### src/rtl/if_prefetch_unit.sv
// Instruction fetch stage: owns the fetch PC, issues 1-cycle-latency reads and queues tagged words for decode.
// Define IF_BYPASS_EN to present a response arriving at an empty queue on the same cycle.
module if_prefetch_unit #(
  parameter int                ADDR_W   = 32,
  parameter int                INSTR_W  = 32,
  parameter int                OFFSET_W = 16,
  parameter int                DEPTH    = 4,
  parameter logic [ADDR_W-1:0] RESET_PC = '0
) (
  input  logic                       clk,
  input  logic                       PC_reset,
  input  logic                       PC_WE,
  input  logic                       PC_Src,
  input  logic [OFFSET_W-1:0]        offset,
  input  logic [ADDR_W-1:0]          branch_pc,
  output logic                       imem_req,
  output logic [ADDR_W-1:0]          imem_addr,
  input  logic [INSTR_W-1:0]         imem_rdata,
  output logic                       instr_valid,
  input  logic                       instr_ready,
  output logic [INSTR_W-1:0]         instruction,
  output logic [ADDR_W-1:0]          instr_pc,
  output logic [$clog2(DEPTH):0]     q_count
);
  localparam int PW = $clog2(DEPTH);
  localparam int CW = PW + 1;

  typedef struct packed {
    logic [ADDR_W-1:0]  pc;
    logic [INSTR_W-1:0] instr;
  } entry_t;

  logic [ADDR_W-1:0] fpc, tag_q, target, off_ext;
  logic              inflight;
  entry_t            mem [DEPTH];
  entry_t            head, last_q;
  logic [PW-1:0]     wr_ptr, rd_ptr;
  logic [CW-1:0]     count;
  logic [CW:0]       occ;
  logic              resp_v, bypass_v, pop_now, pop, fifo_pop, push, req, empty;
  logic              unused_bits;

  assign unused_bits = ^branch_pc[1:0];

  assign off_ext = ADDR_W'($signed(offset));
  assign target  = {branch_pc[ADDR_W-1:2], 2'b00} + ADDR_W'(4) + (off_ext << 2);

  assign empty  = (count == '0);
  assign head   = mem[rd_ptr];
  assign resp_v = inflight && !PC_Src;

`ifdef IF_BYPASS_EN
  assign bypass_v = resp_v && empty;
`else
  assign bypass_v = 1'b0;
`endif

  assign instr_valid = !empty || bypass_v;
  assign instruction = bypass_v ? imem_rdata : (!empty ? head.instr : last_q.instr);
  assign instr_pc    = bypass_v ? tag_q      : (!empty ? head.pc    : last_q.pc);
  assign q_count     = count;

  // Redirect discards a coincident pop; a bypassed word never occupies a slot.
  assign pop_now  = instr_valid && instr_ready;
  assign pop      = pop_now && !PC_Src;
  assign fifo_pop = pop && !bypass_v;
  assign push     = resp_v && !(bypass_v && instr_ready);

  // Occupancy counts the in-flight word so a full queue can never be overrun.
  assign occ       = {1'b0, count} + (CW+1)'(inflight) - (CW+1)'(pop_now);
  assign req       = !PC_reset && PC_WE && !PC_Src && (occ < (CW+1)'(DEPTH));
  assign imem_req  = req;
  assign imem_addr = fpc;

  always_ff @(posedge clk or posedge PC_reset) begin
    if (PC_reset) begin
      fpc      <= RESET_PC;
      inflight <= 1'b0;
      tag_q    <= '0;
      wr_ptr   <= '0;
      rd_ptr   <= '0;
      count    <= '0;
      last_q   <= '0;
    end else if (PC_Src) begin
      fpc      <= target;
      inflight <= 1'b0;
      wr_ptr   <= '0;
      rd_ptr   <= '0;
      count    <= '0;
    end else begin
      inflight <= req;
      if (req) begin
        fpc   <= fpc + ADDR_W'(4);
        tag_q <= fpc;
      end
      if (push)     wr_ptr <= wr_ptr + PW'(1);
      if (fifo_pop) rd_ptr <= rd_ptr + PW'(1);
      count <= count + CW'(push) - CW'(fifo_pop);
      if (pop) last_q <= '{pc: instr_pc, instr: instruction};
    end
  end

  always_ff @(posedge clk) begin
    if (push) mem[wr_ptr] <= '{pc: tag_q, instr: imem_rdata};
  end

endmodule

### config.mk
export PLATFORM = asap7
export DESIGN_NAME = if_prefetch_unit
export DESIGN_NICKNAME = d
export VERILOG_FILES = /design/src/rtl/if_prefetch_unit.sv
export SDC_FILE = /design/constraint.sdc
export NUM_CORES = 1
export LEC_CHECK = 0
export BUFFER_PORTS_ARGS = -buffer_cell BUFx2_ASAP7_75t_R
export CAP_MARGIN = 20
export CORE_MARGIN = 1.5
export CORE_UTILIZATION = 40
export CORNER = TC
export DETAILED_ROUTE_END_ITERATION = 10
export GPL_ROUTABILITY_DRIVEN = 0
export PLACE_DENSITY_LB_ADDON = 0.1
export SLEW_MARGIN = 20
export SYNTH_ARGS = -nofsm -noshare
export SYNTH_HDL_FRONTEND = slang
export SYNTH_SLANG_ARGS = --single-unit
### constraint.sdc
# times in ps, capacitances in fF
create_clock -name clk -period 706 [get_ports clk]
set_input_delay 70.6 -clock clk [delete_from_list [all_inputs] [get_ports clk]]
set_output_delay 70.6 -clock clk [all_outputs]
set_load 3 [all_outputs]
==> results.txt, run 1 <==
- Total length of routed M3 wires: 3.26 mm
- Origin of the worst setup path: q_count[2]
- In this run the worst setup path terminates at instr_pc[12].
- FF+latch count, synth: 380
- 0 antenna diodes ended up in the layout.
- In this run the tightest slew margin relative to its limit is 25.7%.
* M4 WL: 429 um
- In this run the critical register-to-register path is captured at imem_addr[31].
- The run finished with clean final reports.
* Fin crit period: 531 ps
* Overall Power: 2.62 mW
- After detailed routing, the total wire length is 6.59 mm.
* Slew at the pin closest to its max-slew limit: 238 ps
- Sequential elements use 40.6% of the synthesized area.
* CP endpoint kind: output port
- Row generation in the floorplan step produced 101 rows.
- The min-delay analysis places its worst path in the category input port to flip-flop.
* Psw: 0.977 mW
- Detailed Routing Iterations Pass 1: 4
- The cell count after synthesis came out at 2,299.
- Summed over all instances, the cell type with the most area after synthesis is DFFHQNx1.
- Data arrives at the worst endpoint at 460 ps.
- Total number of nets in the final design: 2,619
- Die height: 30.5 um
- Remaining routing DRC violations: 0
- The worst register-to-register path has a setup slack of 246 ps.
- Area of the multi-input gates: 159 sq um
- In this run the deepest clock path goes through 3 buffers.
- Starting Density: 40.3%
* Type of the setup path with the least slack: flip-flop to output port
- The number of global-route vias before repair was 18,800.
* Switching part of the total power: 37.2%
- Post-DR wirelength/cell: 2.35 um
* Beginning of the worst hold path: branch_pc[27]
- IR analysis of the VDD net gives a maximum drop of 5.07 mV.
- Yosys top cell area share: 24.0%
- Synth Cell Area: 302 sq um
- Utilization after layout: 44.3%
* Total overflow reported by the global router: 0
- Post-detailed-route via-to-cell ratio: 7.27
- Clock buffers created by TritonCTS: 22
- From synthesis to final layout, the design area changed by 9.87%.
- Required time at the endpoint of the critical path: 635 ps
- After floorplanning, the core was sized to cover 748 sq um.
- Clk sinks: 380
- Root cell of the clock tree: BUFx8
* Comb pwr share: 43.7%
- Count of cell types in the netlist: 41
- Final-report hold violation count: 0
- Across the run, the number of max-cap violations was 0.
* Post-CTS Repair Setup Buffers: 0
- Clock-pin slew was measured on the worst setup and hold paths at 17 ps.
* CTS tree: done
- The floorplan step defined a die boundary enclosing 927 sq um.
- Detail Route Antenna Nets: 0
* RR Startpoint: imem_addr[2]
- Global-route wire length before repair: 10.2 mm
- Ratio of total power to cell area: 7920 nW/um^2
- In this run the number of H-tree levels came out at 1.
- Detailed placement ended at an HPWL of 4.32 mm.
* Internal power contribution: 1.65 mW
* Main area contributors after synthesis: DFFHQNx1, DFFASRHQNx1, AO21x1, AND2x2, AOI21x1
- Crit path launch type: flip-flop
* M2 routed wirelength after detailed routing: 2.78 mm
- Portion of total power attributed to the clock network: 19.1%
* Setup skew after layout: 9.87 ps
- At the placement stage, the worst setup path has a slack of 221 ps.
* Max Freq: 1880 MHz
- Of all flip-flops after synthesis, the portion carrying an async set or reset was 34.7%.
- Setup TNS: 0 ps
- Slew Limit Fails: 0
- Fill count: 3,774
- Relative contribution of sequential cells to total power: 37.2%
* Highest fanout seen on the critical path: 35
- The later pin in the worst-skew pair is clocked with a latency of 95 ps.
- For this run, the number of Yosys warnings is 1.
- In the final layout, the share of cells above drive strength 1 is 33.2%.
* Sequential cell area: 122 sq um
- Top_reg_cell synth: DFFHQNx1
* Final hold slack: 15.0 ps
- 186 I/O pins were placed.
- Across all layers, the routed design uses 20,400 vias.
- The worst hold path passes through 3 cells.
- Dividing the synthesized area by the synthesized cell count gives 0.131 sq um.
- Static leakage: 274 nW
* GR Util All Layers: 8.34%
* Setup-violating endpoint count in the final report: 0
- The first routing iteration left 403 violations.
- Worst Slack Setup Final: 175 ps
* Number of port buffers: 181
* Unrepaired setup endpoints after global routing: false
- From left edge to right edge, the die measures 30.5 um.
- Largest net degree at the start of global routing: 188
* Share of the cycle needed by the critical path after routing: 75.2%
- For the worst flop-to-flop path, the logic depth is 8.
[synth_stat cells, types with 16 or more instances]
library cell / count
AO21x1: 299
DFFHQNx1: 248
AND2x2: 236
INVx1: 194
NOR2x1: 176
AOI21x1: 166
NAND2x1: 165
BUFx2: 160
OA211x2: 133
DFFASRHQNx1: 132
OA21x2: 80
XNOR2x2: 56
AND3x1: 41
OR3x1: 39
OR4x1: 24
XOR2x2: 22
OAI21x1: 17
AND4x1: 16
OR2x2: 16
[worst min path at each step]
| stage | endpoint | slack [ps] |
|---|---|---|
| final | imem_addr[27] | 15 |
| after global routing | imem_addr[27] | 12 |
| after CTS | mem[2][10] | 0.07 |
| after detailed placement | mem[2][41] | 52 |
| after global placement | mem[2][37] | 51 |
| after floorplan | mem[2][37] | 50 |
[what timing repair did]
action | in CTS | in global routing
hold buffers | 32 | 1
hold endpoints to repair | 94 | 2
endpoints found under the setup margin | 0 | 0
resized for setup | 0 | 0
[kinds of logic after synthesis]
family	count (synthesis)	synth area share (%)
AOI/OAI and AO/OA	739	26.1
xor gates and xnor gates	79	4.21
adders and majority gates	11	0.527
buffers and inverters	355	6.73
DFF	380	40.6
other	2	0.0290
and+or+nand+nor	733	21.8
[state kept, by name (all words and copies together) (netlist names)]
name / cells
tag_q: 30
wr_ptr: 2
inflight: 1
mem: 248
last_q: 64
rd_ptr: 2
q_count: 3
imem_addr: 30
[worst max-delay path, stage by stage (launching register included)]
cell	delay (ps)
DFFASRHQNx1	75
AND3x1	42
INVx2	53
BUFx3	69
OA211x2	60
AOI21x1	20
BUFx2	33
[metal layers]
layer	track usage (%)	up-vias	share of wire, %
M7	0	-	0
M6	0	0	0
M5	1.12	0	1.9
M4	1.62	128	6.5
M3	17.5	774	49
M2	20.1	11400	42
M1	-	8023	-
[placed cells by master, fill, tap and decap left out, types with 6 or more instances in the layout]
master	n
BUFx2	216
AND4x1	16
DFFASRHQNx1	132
XNOR2x2	56
AND3x1	41
AOI211x1	8
DFFHQNx1	248
NAND2x1	165
NAND3x1	9
TIEHIx1	132
OAI21x1	17
OR4x1	24
OA21x2	80
OR5x1	6
NOR2x1	176
BUFx3	18
MAJx2	9
OR2x2	16
INVx1	192
OR3x1	39
AO21x1	298
XOR2x2	22
AOI21x1	166
OA211x2	133
AND2x2	236
BUFx16f	20
[metrics by stage]
step | area, sq um | cells
final | 331 | 2801
after global placement | 318 | 2726
after CTS | 330 | 2798
after global routing | 331 | 2801
after floorplan | 307 | 2431
after detailed placement | 318 | 2726
[power groups by stage]
stage | Clock [mW] | Sequential (mW) | Combinational (mW)
after floorplan | 0 | 0.980 | 0.910
after global placement | 0 | 0.992 | 1.14
after detailed placement | 0 | 0.996 | 1.15
after CTS | 0.510 | 0.977 | 1.16
after global routing | 0.529 | 0.984 | 1.22
final | 0.501 | 0.976 | 1.15
[cell type report]
cell class                 count  area share, %
clock buffer                  34           2.74
inverter                     194           2.58
clock inverter                 6          0.154
timing repair buffer         238           5.66
tap                          253           2.23
multi-input combinational   1562           47.9
sequential                   380           36.9
tie                          134           1.77
(Power assumes the default switching activity.)
==> run 2, diff against run 1 <==
Clock period 706 ps to 464 ps, I/O delays scaled along.
==> results.txt, run 2 (synthesis gave the netlist of run 1 again) <==
- Highest fanout seen on the critical path: 76 (was 35)
* Max Freq: 2230 MHz
- Post-detailed-placement half-perimeter wirelength: 4.31 mm (was 4.32 mm)
- Buffering stage count on the worst path with inverters included: 5 (was 3)
- The worst relative slew slack is 24.9% (was 25.7%).
- The static leakage came to 284 nW (was 274 nW).
* Slew Limit Fails: 0 (unchanged)
- Cell-by-cell trace of the critical path: BUFx3, BUFx3, BUFx16f, OA211x2, INVx1, OA211x2, AOI21x1, BUFx2 (was AND3x1, INVx2, BUFx3, OA211x2, AOI21x1, BUFx2).
- The first-pass GRT wire length was 10.4 mm (was 10.2 mm).
* Crit path launch type: flip-flop (unchanged)
- Switching part of the total power: 37.5% (was 37.2%)
- Maximum cell stage delay along the critical path: 55 ps (was 75 ps)
- The maximum count of clock buffers along a single path is 3 (unchanged).
- The number of sinks handled by clock tree synthesis came to 380 (unchanged).
- The placed cell count came to 2,734 (was 2,726).
* Root cell of the clock tree: BUFx8 (unchanged)
- The starting utilization of the core area was 40.3% (unchanged).
- The overall die area was 927 sq um (unchanged).
- The placeable core region came to 748 sq um (unchanged).
- The wire length after detailed routing came to 6.83 mm (was 6.59 mm).
- The number of I/O port buffers came to 181 (unchanged).
* CTS tree: done (unchanged)
- The flip-flop count of the largest register after layout came to 248 (unchanged).
* Relative contribution of sequential cells to total power: 36.6% (was 37.2%)
- Vias post-DR: 20,800 (was 20,400)
- The number of global-route vias before repair came to 19,200 (was 18,800).
* Largest voltage drop on the vdd net: 8.66 mV (was 5.07 mV)
* Post-detailed-route via-to-cell ratio: 7.29 (was 7.27)
- The worst path arrival time was 402 ps (was 460 ps).
- The count of maximum capacitance violations was 0 (unchanged).
- CTS H-tree lvls: 1 (unchanged)
- The number of cells in the finished layout apart from fillers is 2,856 (was 2,801).
- Cell area after placement: 320 sq um (was 318 sq um)
* Detailed Routing Iterations Pass 1: 4 (unchanged)
- The top cell family by delay on the critical path is buffers and inverters (unchanged).
- ANT cells: 0 (unchanged)
- The final setup violation count came to 0 (unchanged).
- Kind of path behind the tightest hold check: input port to asynchronous set/reset pin (was input port to flip-flop)
* Final hold slack: -3.08 ps (was 15.0 ps)
- Cell row count: 101 (unchanged)
- The cell count of the worst reg-to-reg path was 8 (unchanged).
* Clock slew seen by the registers of the worst setup and hold paths: 17 ps (about the same)
- The number of design-rule violations left by the first detailed-router iteration was 442 (was 403).
* Commonest non-fill, non-tap cell in the layout: AO21x1 (unchanged)
- Required time at the endpoint of the critical path: 418 ps (was 635 ps)
- The area added between synthesis and finish was 12.1% (was 9.87%).
* Clock insertion delay at the later pin of the skew report: 95 ps (about the same)
- Total number of nets in the final design: 2,674 (was 2,619)
- Slew at the pin closest to its max-slew limit: 240 ps (was 238 ps)
- The post-route antenna net violation count is 0 (unchanged).
- Portion of total power attributed to the clock network: 19.0% (was 19.1%)
- The count of pins on the block boundary came to 186 (unchanged).
- The critical path depth in cells came to 8 (was 6).
- Type of the setup path with the least slack: flip-flop to output port (unchanged)
- The sort of element at the end of the critical path is an output port (unchanged).
* Setup skew after layout: 10.7 ps (was 9.87 ps)
* Register with the highest flop count: mem (unchanged)
* Psw: 1.52 mW (was 0.977 mW)
- Clock buffers created by TritonCTS: 22 (unchanged)
- The average wire per standard cell was 2.39 um (was 2.35 um).
- Remaining routing DRC violations: 0 (unchanged)
- Subtracting the final worst setup slack from the clock period gives 449 ps.
- GR Util All Layers: 8.44% (was 8.34%)
- The residual overflow from global routing is 0 (unchanged).
* Fraction of layout instances using a drive strength above 1: 35.2% (was 33.2%)
- Violations in the final reports: negative hold slack
- The cell with the biggest individual delay on the critical path is DFFASRHQNx1 (unchanged).
- Outcome: complete, but fails checks (was finished clean).
- Of the available clock period, the critical path in the final layout requires 96.7%.
* Commonest cells after routing, fill and taps aside: AO21x1, BUFx2, DFFHQNx1, AND2x2, INVx1 (was AO21x1, DFFHQNx1, AND2x2, BUFx2, INVx1)
* Largest net degree at the start of global routing: 154 (was 188)
- The die span in y came to 30.5 um (unchanged).
* Largest registers: mem: 248 flops, last_q: 64 flops (unchanged)
- Ratio of total power to cell area: 12,000 nW/um^2 (was 7920 nW/um^2)
- The number of hold-slack violations in the final timing report was 1 (was 0).
- The fraction of power consumed by combinational cells was 44.4% (was 43.7%).
- The utilization after layout was 45.2% (was 44.3%).
* Internal power contribution: 2.54 mW (was 1.65 mW)
- Die X: 30.5 um (unchanged)
- Summed area of non-filler cells in the final layout: 338 sq um (was 331 sq um)
run 2: layer usage:
layer / share of wire, % / track usage (%) / routed length (um) / vias to the layer above
M7: 0 / 0 / 0 / -
M6: 0 / 0 / 0 / 0
M5: 2.3 / 1.41 / 156 / 4
M4: 6.6 / 1.74 / 451 / 137
M3: 49 / 17.7 / 3330 / 796
M2: 42 / 20.1 / 2880 / 11700
M1: - / - / - / 8132
run 2: area by class of cell:
class,count,area [sq um]
fillers,3837,410
multi-input cells,1562,160
flip-flops and latches,380,122
repair buffers,293,24.4
clock buffers,31,8.82
inverters,194,8.56
well taps,253,7.38
tie cells,134,5.86
clock inverters,9,1.06
run 2: path summary, 6_finish.rpt:
| check | from | endpoint | slack [ps] |
|---|---|---|---|
| max in group asynchronous | PC_reset | imem_addr[7] | 298 |
| min | PC_reset | tag_q[10] | -3 |
| min in group clk | branch_pc[27] | imem_addr[27] | 5 |
| max reg2reg | imem_addr[2] | imem_addr[31] | 23 |
| min reg2reg | mem[2][61] | mem[2][61] | 51 |
| max | rd_ptr[0] | instr_pc[11] | 15 |
run 2: worst reg2reg max path: stages (launching register included):
cell         delay [ps]
DFFASRHQNx1          76
OR4x1                55
OR5x1                72
OR4x1                60
OR2x2                36
OR5x1                57
XNOR2x1              16
AND2x2               23
AO211x2              23
run 2: metrics by stage:
step	setup TNS, ps	power [mW]	setup WS, ps
floorplan	0	2.88	48.8
global placement	0	3.26	38.1
detailed placement	0	3.27	34.8
CTS	0	4.05	8.29
global route	-7.29	4.22	-4.57
finish	0	4.06	15.4
run 2: timing repair:
item                                    CTS  global route
endpoints found under the hold margin   165             0
endpoints found under the setup margin    0            39
setup buffers                             0             8
resized for setup                         0            14
hold buffers                             70             0
run 2: power by group through the flow:
stage	sequential, mW	combinational [mW]	clock [mW]
floorplan	1.49	1.38	0
global placement	1.51	1.75	0
detailed placement	1.52	1.76	0
CTS	1.49	1.78	0.786
global route	1.50	1.91	0.812
finish	1.49	1.80	0.772
==> run 3, diff against run 2 <==
Settings changed: PLACE_DENSITY_LB_ADDON 0.1 to default, TNS_END_PERCENT from default to 10.
==> results.txt, run 3 (synthesis gave the netlist of run 1 again) <==
- Outcome: finished clean (was complete, but fails checks)
- The final-report max-slew violation count was 0 (unchanged).
* Ratio of total power to cell area: 11,900 nW/um^2 (was 12,000 nW/um^2)
- Vias post-DR: 20,600 (was 20,800)
* Die X: 30.5 um (unchanged)
* Total number of nets in the final design: 2,666 (was 2,674)
- The internal power was 2.49 mW (was 2.54 mW).
- The static leakage came to 278 nW (was 284 nW).
* CTS H-tree lvls: 1 (unchanged)
- Post-route insts no fill: 2,848 (was 2,856)
* Layout overhead on the synthesized area: 11.0% (was 12.1%)
- Wirelength, routed: 6.50 mm (was 6.83 mm)
- The fraction of layout instances using a drive strength above 1 came to 34.5% (was 35.2%).
- The final design instance area without fill came to 335 sq um (was 338 sq um).
* Clock buffers created by TritonCTS: 22 (unchanged)
- The type of the worst setup path was flip-flop to output port (unchanged).
- Area of the core: 748 sq um (unchanged)
- The final setup violation count is 0 (unchanged).
* Psw: 1.48 mW (was 1.52 mW)
- I/O pin count: 186 (unchanged)
* Slew headroom: 28.8% (was 24.9%)
* Post-detailed-route via-to-cell ratio: 7.24 (was 7.29)
* Post-placement cell count: 2,736 (was 2,734)
- The sort of element at the end of the critical path was an output port (unchanged).
* Crit path launch type: flip-flop (unchanged)
* Die Footprint: 927 sq um (unchanged)
- The total negative slack was 0 ps (unchanged).
* Starting Density: 40.3% (unchanged)
* Largest net degree at the start of global routing: 127 (was 154)
- Slew at the pin closest to its max-slew limit: 228 ps (was 240 ps)
* Max Freq: 2190 MHz (was 2230 MHz)
- The maximum resistive drop on vdd is 6.96 mV (was 8.66 mV).
- Cell area after placement: 320 sq um (about the same)
- The final worst-path cycle share came to 98.5% (was 96.7%).
- Remaining routing DRC violations: 0 (unchanged)
* Number of port buffers: 181 (unchanged)
- Setup skew after layout: 10.7 ps (about the same)
- Post-DR wirelength/cell: 2.28 um (was 2.39 um)
- ANT cells: 0 (unchanged)
- Final hold slack: 6.95 ps (was -3.08 ps)
- Commonest non-fill, non-tap cell in the layout: AO21x1 (unchanged)
* Count of max-cap constraint violations: 0 (unchanged)
- Required time at the endpoint of the critical path: 418 ps (about the same)
* Switching part of the total power: 37.2% (was 37.5%)
- Clock insertion delay at the later pin of the skew report: 95 ps (about the same)
* Register with the highest flop count: mem (unchanged)
* Global-route wire length before repair: 10.1 mm (was 10.4 mm)
- The worst path arrival time came to 410 ps (was 402 ps).
- The number of design-rule violations left by the first detailed-router iteration came to 511 (was 442).
- The number of core rows came to 101 (unchanged).
* Overall Power: 3.97 mW (was 4.06 mW)
* GR Util All Layers: 8.21% (was 8.44%)
- The residual overflow from global routing came to 0 (unchanged).
* Clock slew seen by the registers of the worst setup and hold paths: 16 ps (was 17 ps)
- The number of hold-slack violations in the final timing report came to 0 (was 1).
- Detail Route Antenna Nets: 0 (unchanged)
- The sequential group share of total power came to 37.4% (was 36.6%).
- Fin crit period: 457 ps (was 449 ps)
- The filler cell count in the final layout is 3,731 (was 3,837).
- The maximum count of clock buffers along a single path was 3 (unchanged).
- Number of global-route vias before repair: 19,100 (was 19,200)
- Largest registers: mem: 248 flops, last_q: 64 flops (unchanged).
- Setup repair after global routing could not meet its margin everywhere.
* Comb pwr share: 44.1% (was 44.4%)
- The worst hold path class is input port to flip-flop (was input port to asynchronous set/reset pin).
* Post-detailed-placement half-perimeter wirelength: 4.30 mm (was 4.31 mm)
* Clk sinks: 380 (unchanged)
- The die span in y came to 30.5 um (unchanged).
- Commonest cells after routing, fill and taps aside: AO21x1, BUFx2, DFFHQNx1, AND2x2, INVx1 (unchanged)
- The clock root buffer was BUFx8 (unchanged).
* Largest register FFs: 248 (unchanged)
- The power share of the clock group was 18.5% (was 19.0%).
- The CTS tree is done (unchanged).
- The first-pass detailed-route iteration total came to 4 (unchanged).
- Highest fanout seen on the critical path: 81 (was 76)
- The number of setup buffers added after CTS is 0 (unchanged).
[run 3: timing repair]
item                                   CTS  global route
hold buffers                            70             1
resized for setup                        1             8
setup endpoints to repair               14            30
endpoints found under the hold margin  181             1
[run 3: final timing paths]
path | from | endpoint | slack, ps | depth (start not counted)
max | rd_ptr[0] | instruction[10] | 7 | 7
min | branch_pc[27] | imem_addr[27] | 7 | 4
max reg2reg | imem_addr[3] | imem_addr[31] | 16 | 8
min reg2reg | mem[2][44] | mem[2][44] | 51 | 1
max in group asynchronous | PC_reset | last_q[0] | 322 | 5
min in group asynchronous | PC_reset | last_q[58] | 11 | 4
[run 3: power groups by stage]
stage | clock network, mW | registers [mW] | logic [mW]
5_1_grt | 0.772 | 1.50 | 1.86
3_3_place_gp | 0 | 1.51 | 1.74
6_report | 0.734 | 1.49 | 1.75
2_1_floorplan | 0 | 1.49 | 1.38
4_1_cts | 0.746 | 1.49 | 1.77
3_5_place_dp | 0 | 1.52 | 1.75
[run 3: metrics by stage]
step / utilization (%) / worst slack, ps
after floorplan: - / 48.8
after global placement: 42.7 / 32.6
after detailed placement: 42.7 / 30.9
after CTS: 44.6 / 2.91
after global routing: 44.7 / -2.97
final: 44.7 / 7.19
[run 3: cell type report]
type,instances,area (sq um),area share [%]
tie,134,5.86,1.75
timing repair buffer,285,22.6,6.76
tap,253,7.38,2.20
clock inverter,4,0.335,0.100
multi-input combinational,1562,159,47.4
clock buffer,36,8.82,2.64
sequential,380,122,36.6
inverter,194,8.56,2.56
[run 3: worst max-delay path: stages, from the launching register on]
cell and delay, ps:
DFFASRHQNx1 80, BUFx12 48, NAND2x1 33, OA211x2 32, INVx1 8, OA211x2 36, AOI21x1 17, BUFx2 32
[run 3: layer usage]
layer / vias up / wire length [um] / GRT usage (%)
M7: - / 0 / 0
M6: 0 / 0 / 0
M5: 0 / 119 / 1.11
M4: 128 / 508 / 1.89
M3: 906 / 3180 / 17.0
M2: 11500 / 2690 / 19.9
M1: 8116 / - / -
